--- src/rtl/apb_mux_pkg.sv ---
// Shared types and helpers for the APB slave multiplexer.
package apb_mux_pkg;

    typedef enum logic [1:0] {
        IDLE   = 2'd0,
        ACCESS = 2'd1,
        ERR    = 2'd2
    } state_t;

    // Width of a slave index; a single slave still needs one bit.
    function automatic int sel_width(input int n);
        return (n > 1) ? $clog2(n) : 1;
    endfunction

endpackage

--- src/rtl/apb_mux_dec.sv ---
// Address decoder: per-slave masked compare plus lowest-index priority encoder.
module apb_mux_dec
    import apb_mux_pkg::*;
#(
    parameter int PADDR_SIZE = 8,
    parameter int SLAVES     = 8,
    parameter int SW         = sel_width(SLAVES)
) (
    input  logic [PADDR_SIZE-1:0]             paddr,
    input  logic [SLAVES-1:0][PADDR_SIZE-1:0] slv_addr,
    input  logic [SLAVES-1:0][PADDR_SIZE-1:0] slv_mask,
    output logic [SW-1:0]                     win,
    output logic                              hit
);

    logic [SLAVES-1:0] hits;

    genvar s;
    generate
        for (s = 0; s < SLAVES; s++) begin : g_cmp
            assign hits[s] = (paddr & slv_mask[s]) == (slv_addr[s] & slv_mask[s]);
        end
    endgenerate

    // Scan from the top down so the lowest matching index is the last written.
    always_comb begin
        hit = 1'b0;
        win = '0;
        for (int i = SLAVES - 1; i >= 0; i--) begin
            if (hits[i]) begin
                hit = 1'b1;
                win = SW'(i);
            end
        end
    end

endmodule

--- src/rtl/apb_mux_tmo.sv ---
// APB4 slave multiplexer with latched slave select, unmapped-address error
// response and an optional access-phase watchdog (enable with APB_MUX_TIMEOUT_EN).
module apb_mux_tmo
    import apb_mux_pkg::*;
#(
    parameter int PADDR_SIZE = 8,
    parameter int PDATA_SIZE = 32,
    parameter int SLAVES     = 8,
    parameter int TIMEOUT    = 255
) (
    input  logic                              PCLK,
    input  logic                              PRESET,
    input  logic                              MST_PSEL,
    input  logic                              MST_PENABLE,
    input  logic [PADDR_SIZE-1:0]             MST_PADDR,
    output logic [PDATA_SIZE-1:0]             MST_PRDATA,
    output logic                              MST_PREADY,
    output logic                              MST_PSLVERR,
    input  logic [SLAVES-1:0][PADDR_SIZE-1:0] slv_addr,
    input  logic [SLAVES-1:0][PADDR_SIZE-1:0] slv_mask,
    output logic [SLAVES-1:0]                 SLV_PSEL,
    input  logic [SLAVES-1:0][PDATA_SIZE-1:0] SLV_PRDATA,
    input  logic [SLAVES-1:0]                 SLV_PREADY,
    input  logic [SLAVES-1:0]                 SLV_PSLVERR
);

    localparam int SW = sel_width(SLAVES);

    state_t          state;
    logic [SW-1:0]   sel_idx;
    logic [SW-1:0]   win;
    logic            hit;
    logic            setup;
    logic            tmo_hit;

    apb_mux_dec #(
        .PADDR_SIZE (PADDR_SIZE),
        .SLAVES     (SLAVES),
        .SW         (SW)
    ) u_dec (
        .paddr    (MST_PADDR),
        .slv_addr (slv_addr),
        .slv_mask (slv_mask),
        .win      (win),
        .hit      (hit)
    );

    assign setup = MST_PSEL & ~MST_PENABLE;

`ifdef APB_MUX_TIMEOUT_EN
    localparam int CW = $clog2(TIMEOUT + 1);
    logic [CW-1:0] cnt;
    // Watchdog fires only while the latched slave still holds off ready.
    assign tmo_hit = (cnt == CW'(TIMEOUT)) & ~SLV_PREADY[sel_idx];
`else
    assign tmo_hit = 1'b0;
`endif

    // FSM: latch the winner at setup, leave ACCESS on completion, abort or timeout.
    always_ff @(posedge PCLK) begin
        if (PRESET) begin
            state   <= IDLE;
            sel_idx <= '0;
`ifdef APB_MUX_TIMEOUT_EN
            cnt     <= '0;
`endif
        end else begin
            case (state)
                IDLE: begin
                    if (setup) begin
                        sel_idx <= win;
                        state   <= hit ? ACCESS : ERR;
`ifdef APB_MUX_TIMEOUT_EN
                        cnt     <= '0;
`endif
                    end
                end
                ACCESS: begin
                    if (!MST_PSEL) begin
                        state <= IDLE;
                    end else if (MST_PENABLE) begin
                        if (SLV_PREADY[sel_idx] || tmo_hit) begin
                            state <= IDLE;
                        end
`ifdef APB_MUX_TIMEOUT_EN
                        else begin
                            cnt <= cnt + 1'b1;
                        end
`endif
                    end
                end
                ERR: begin
                    if (!MST_PSEL || MST_PENABLE) state <= IDLE;
                end
                default: state <= IDLE;
            endcase
        end
    end

    // Response steering: zero added latency, so selects and returns are combinational.
    always_comb begin
        SLV_PSEL    = '0;
        MST_PRDATA  = '0;
        MST_PREADY  = 1'b0;
        MST_PSLVERR = 1'b0;
        case (state)
            IDLE: begin
                if (setup && hit) SLV_PSEL[win] = 1'b1;
            end
            ACCESS: begin
                // A master abort drops the slave select in the same cycle.
                if (MST_PSEL) begin
                    SLV_PSEL[sel_idx] = 1'b1;
                    if (MST_PENABLE) begin
                        if (tmo_hit) begin
                            MST_PREADY  = 1'b1;
                            MST_PSLVERR = 1'b1;
                        end else begin
                            MST_PRDATA  = SLV_PRDATA[sel_idx];
                            MST_PREADY  = SLV_PREADY[sel_idx];
                            MST_PSLVERR = SLV_PSLVERR[sel_idx];
                        end
                    end
                end
            end
            ERR: begin
                if (MST_PSEL && MST_PENABLE) begin
                    MST_PREADY  = 1'b1;
                    MST_PSLVERR = 1'b1;
                end
            end
            default: ;
        endcase
    end

endmodule
--- config.mk ---
export PLATFORM = asap7
export DESIGN_NAME = apb_mux_tmo
export DESIGN_NICKNAME = d
export VERILOG_FILES = /design/src/rtl/apb_mux_pkg.sv /design/src/rtl/apb_mux_dec.sv /design/src/rtl/apb_mux_tmo.sv
export SDC_FILE = /design/constraint.sdc
export NUM_CORES = 1
export LEC_CHECK = 0
export ABC_AREA = 1
export ABC_CLOCK_PERIOD_IN_PS = 823
export BUFFER_PORTS_ARGS = -buffer_cell BUFx2_ASAP7_75t_R
export CAP_MARGIN = 10
export CORE_ASPECT_RATIO = 0.7
export CORE_UTILIZATION = 40
export CORNER = WC
export CTS_CLUSTER_SIZE = 28
export DETAILED_ROUTE_END_ITERATION = 6
export GPL_TIMING_DRIVEN = 1
export MAX_ROUTING_LAYER = M5
export PLACE_DENSITY = 0.8
export SLEW_MARGIN = 20
export SYNTH_ARGS = -nofsm -noshare
export SYNTH_HDL_FRONTEND = slang
export SYNTH_HIERARCHICAL = 1
export SYNTH_MINIMUM_KEEP_SIZE = 0
export SYNTH_SLANG_ARGS = --single-unit
--- constraint.sdc ---
# times in ps, capacitances in fF
create_clock -name PCLK -period 823 [get_ports PCLK]
set_clock_uncertainty 20 [all_clocks]
set_input_delay 123.45 -clock PCLK [delete_from_list [all_inputs] [get_ports PCLK]]
set_output_delay 123.45 -clock PCLK [all_outputs]
set_load 2 [all_outputs]
==> impl_metrics.xml <==
<?xml version="1.0" encoding="UTF-8"?>
<metrics>
  <group name="detailed_routing">
    <metric name="drt.antenna.violating_nets" unit="">0</metric>
    <metric name="routed-wl-m3" unit="µm">1114</metric>
    <metric name="top_layer_used" unit="">M5</metric>
    <metric name="avgViaCountPerCell" unit="">7.118</metric>
    <metric name="drc" unit="">0</metric>
    <metric name="routedWlPerCell" unit="µm">2.429</metric>
    <metric name="wl_m2" unit="µm">969</metric>
    <metric name="dr_total_vias" unit="">8428</metric>
    <metric name="drt_first_iter_violations" unit="">142</metric>
    <metric name="route.final.wire_length" unit="µm">2876</metric>
    <metric name="wl_m4" unit="µm">486</metric>
    <metric name="detail_route.first_pass.iterations" unit="">4</metric>
  </group>
  <group name="timing">
    <metric name="setup_viol_count_final" unit="">0</metric>
    <metric name="setup_tns" unit="ps">0</metric>
    <metric name="transition_at_the_pin_with_the_smallest_max_transition_slack" unit="ps">240.6</metric>
    <metric name="final_min_period_over_clock_period" unit="%">87.02</metric>
    <metric name="grt_setup_unrepaired" unit="">no</metric>
    <metric name="whs" unit="ps">59.69</metric>
    <metric name="max-slew-margin-rel" unit="%">24.81</metric>
    <metric name="maxClockFrequency" unit="MHz">1396</metric>
    <metric name="slew_violations" unit="">0</metric>
    <metric name="final_hold_viol_count" unit="">0</metric>
    <metric name="min_clock_period_post_route" unit="ps">716.2</metric>
  </group>
  <group name="synth">
    <metric name="seq_cells_post_synth" unit="">5</metric>
    <metric name="yosys.cell_types.count" unit="">32</metric>
    <metric name="syn-cell-area" unit="µm²">71.76</metric>
    <metric name="seq_area_frac_synth" unit="%">2.032</metric>
    <metric name="yosysWarningCount" unit="">33</metric>
    <metric name="synth.avg_cell_area" unit="µm²">0.1028</metric>
    <metric name="synthesis.instances" unit="">698</metric>
    <metric name="syn-num-nets" unit="">1110</metric>
  </group>
  <group name="placed_design">
    <metric name="gp_congestion" unit="">0.6692</metric>
    <metric name="dp_hpwl" unit="µm">2467</metric>
    <metric name="post_dp_cell_area" unit="µm²">101.6</metric>
    <metric name="dpl.cell_count" unit="">1178</metric>
    <metric name="number_of_i_o_port_buffers" unit="">453</metric>
  </group>
  <group name="min_path">
    <metric name="hold_path_class" unit="">input pin to register</metric>
    <metric name="cell_depth_of_the_worst_hold_path" unit="">2</metric>
    <metric name="holdCritStartpoint" unit="">PRESET</metric>
    <metric name="whs_endpoint" unit="">state[1]</metric>
  </group>
  <group name="grt">
    <metric name="globalRouteTotalUtil" unit="%">18.07</metric>
    <metric name="vias_in_the_first_global_route" unit="">7972</metric>
    <metric name="grt_first_pass_wirelength" unit="µm">4224</metric>
    <metric name="final_global_route_overflow_total" unit="">0</metric>
    <metric name="grt_max_degree" unit="">86</metric>
  </group>
  <group name="clock_network">
    <metric name="cts.hold.buffers_added" unit="">0</metric>
    <metric name="clk_buf_depth" unit="">2</metric>
    <metric name="cts_resized" unit="">0</metric>
    <metric name="clk_latency" unit="ps">64</metric>
    <metric name="cts_root_buffer" unit="">BUFx4_ASAP7_75t_R</metric>
    <metric name="number_of_cts_inserted_buffers" unit="">3</metric>
    <metric name="cts.clk_slew.worst_paths" unit="ps">17</metric>
    <metric name="clkSinkCount" unit="">5</metric>
    <metric name="cts.repair_timing.setup_buffer_count" unit="">0</metric>
    <metric name="tritoncts" unit="">done</metric>
    <metric name="cts-htree-levels" unit="">1</metric>
  </group>
  <group name="layout">
    <metric name="most_frequent_standard_cell_in_the_layout_excluding_fill_and_tap_cells" unit="">BUFx2_ASAP7_75t_R</metric>
    <metric name="multi_input_area" unit="µm²">62.36</metric>
    <metric name="num-fill-cells" unit="">1064</metric>
    <metric name="instances_no_fill" unit="">1184</metric>
    <metric name="postLayoutCellArea" unit="µm²">102.3</metric>
    <metric name="antenna_cells_inserted" unit="">0</metric>
    <metric name="drive_gt1_share" unit="%">71.32</metric>
    <metric name="mostFrequentLayoutCells" unit="">457 x BUFx2_ASAP7_75t_R, 267 x OA21x2_ASAP7_75t_R, 89 x NOR2x1_ASAP7_75t_R</metric>
    <metric name="ff_latch_area" unit="µm²">1.487</metric>
    <metric name="area_delta_synth_final" unit="%">42.52</metric>
    <metric name="fin_nets" unit="">1515</metric>
  </group>
  <group name="worst_setup_path">
    <metric name="criticalPathCategory" unit="">input pin to output port</metric>
    <metric name="reg2reg_setup_slack" unit="ps">338</metric>
    <metric name="crit_path_start_kind" unit="">input pin</metric>
    <metric name="crit_path_max_fanout" unit="">16</metric>
    <metric name="arrival" unit="ps">573</metric>
    <metric name="worst_ep_required_time" unit="ps">680</metric>
    <metric name="crit_top_cell" unit="">NOR2x1_ASAP7_75t_R</metric>
    <metric name="path_cells" unit="">BUFx2 -&gt; AND2x4 -&gt; NOR2x1 -&gt; NOR2x1 -&gt; NAND2x1 -&gt; NOR2x1 -&gt; AO21x2 -&gt; AOI211x1 -&gt; NAND2x1 -&gt; INVx1 -&gt; NOR2x1 -&gt; AO32x1 -&gt; BUFx2</metric>
    <metric name="worst_r2r_endpoint" unit="">state[0]</metric>
    <metric name="r2r.worst_path.cells" unit="">7</metric>
    <metric name="worst_path_max_delay_cell" unit="">BUFx2_ASAP7_75t_R</metric>
    <metric name="reg2reg_from" unit="">sel_idx[0]</metric>
    <metric name="setup.worst_path.end_class" unit="">output port</metric>
    <metric name="timing.critical_path.slowest_cell_delay" unit="ps">60</metric>
  </group>
  <group name="die">
    <metric name="start_util" unit="%">40.69</metric>
    <metric name="die_h" unit="µm">13.21</metric>
    <metric name="io_pins" unit="">454</metric>
    <metric name="floorplan.rows" unit="">41</metric>
    <metric name="placeableCoreArea" unit="µm²">176.3</metric>
    <metric name="floorplan.die_area" unit="µm²">237.8</metric>
    <metric name="die_width" unit="µm">18.01</metric>
  </group>
  <group name="power">
    <metric name="ir_worst_vdd" unit="V">0.0006059</metric>
    <metric name="power_density" unit="nW/µm²">1249</metric>
    <metric name="power.static_leakage" unit="nW">1437</metric>
  </group>
  <group name="job">
    <metric name="maxCapViolations" unit="">0</metric>
  </group>
  <group name="run_status">
    <metric name="run_status" unit="">completed</metric>
  </group>
</metrics>
-- cell families after synthesis --
group,share of synthesized area [%]
flip-flops,2.032
buffers and inverters,11.07
AO/OA/AOI/OAI,61.66
AND/OR/NAND/NOR,21.86
XOR/XNOR,3.373
-- power breakdown --
group	switching, mW	internal [mW]	total (mW)
sequential	0.000978	0.00660	0.00759
combinational	0.0491	0.0614	0.112
clock	0.00231	0.00599	0.00831
total	0.0524	0.0740	0.128
-- worst max path at each step --
stage	cells after the start	slack (ps)	startpoint	to
after floorplan	13	190	MST_PADDR[0]	SLV_PSEL[5]
after global placement	13	112	MST_PADDR[5]	SLV_PSEL[3]
after detailed placement	13	105	MST_PADDR[5]	SLV_PSEL[3]
after CTS	13	106	MST_PADDR[5]	SLV_PSEL[3]
after global routing	13	83	MST_PADDR[5]	SLV_PSEL[3]
final	13	107	MST_PADDR[5]	SLV_PSEL[3]
-- layer usage --
| layer | vias up | track usage, % |
|---|---|---|
| M7 | - | - |
| M1 | 3276 | - |
| M3 | 777 | 23.45 |
| M4 | 294 | 8.168 |
| M2 | 4081 | 29.80 |
| M6 | 0 | - |
| M5 | 0 | 7.639 |
-- stage by stage --
| step | setup WS [ps] | util [%] | power [mW] |
|---|---|---|---|
| 5_1_grt | 82.57 | 58.00 | 0.1331 |
| 3_5_place_dp | 105.5 | 57.59 | 0.1188 |
| 3_3_place_gp | 111.5 | 57.59 | 0.1177 |
| 6_report | 106.8 | 58.00 | 0.1278 |
| 4_1_cts | 105.6 | 57.80 | 0.1274 |
| 2_1_floorplan | 190.2 | - | 0.08659 |
-- sequential cells by signal (all words and copies together), names as in the netlist --
signal and cells:
sel_idx 3, state 2
-- synth_stat cells --
cell type,count,share of area (%)
BUFx12f_ASAP7_75t_R,4,1.5
XOR2x2_ASAP7_75t_R,14,3.1
BUFx6f_ASAP7_75t_R,14,2.8
OAI21x1_ASAP7_75t_R,52,8.5
AO32x1_ASAP7_75t_R,8,1.3
AO22x1_ASAP7_75t_R,3,0.55
OR4x1_ASAP7_75t_R,1,0.14
AOI211x1_ASAP7_75t_R,1,0.24
NAND2x2_ASAP7_75t_R,2,0.41
NAND3x1_ASAP7_75t_R,6,1.3
INVx1_ASAP7_75t_R,22,1.3
NOR3x1_ASAP7_75t_R,1,0.22
AND4x1_ASAP7_75t_R,4,0.57
AO21x1_ASAP7_75t_R,35,4.3
BUFx2_ASAP7_75t_R,32,3.3
AOI21x1_ASAP7_75t_R,45,7.3
OAI22x1_ASAP7_75t_R,3,0.61
BUFx3_ASAP7_75t_R,14,1.7
AND2x2_ASAP7_75t_R,16,2.0
XOR2x1_ASAP7_75t_R,1,0.24
DFFHQNx1_ASAP7_75t_R,5,2.0
NOR2x2_ASAP7_75t_R,3,0.61
NOR2x1_ASAP7_75t_R,89,11
NAND2x1_ASAP7_75t_R,32,3.9
AND2x4_ASAP7_75t_R,2,0.41
INVx2_ASAP7_75t_R,2,0.16
AND3x1_ASAP7_75t_R,5,0.61
OR2x2_ASAP7_75t_R,7,0.85
AO21x2_ASAP7_75t_R,1,0.14
OA21x2_ASAP7_75t_R,267,38
INVx3_ASAP7_75t_R,3,0.30
AOI22x1_ASAP7_75t_R,4,0.81
-- critical path: cells and delay by family --
kind | cells | cell delay [ps]
simple gates | 7 | 197
compound gates | 3 | 130
buf+inv | 3 | 120
-- cell type report --
cell class,instances,area share (%)
tap,82,2.338
multi-input combinational,602,60.97
clock buffer,4,0.3706
sequential,5,1.454
inverter,27,1.311
timing repair buffer,464,33.56
(Power assumes the default switching activity.)
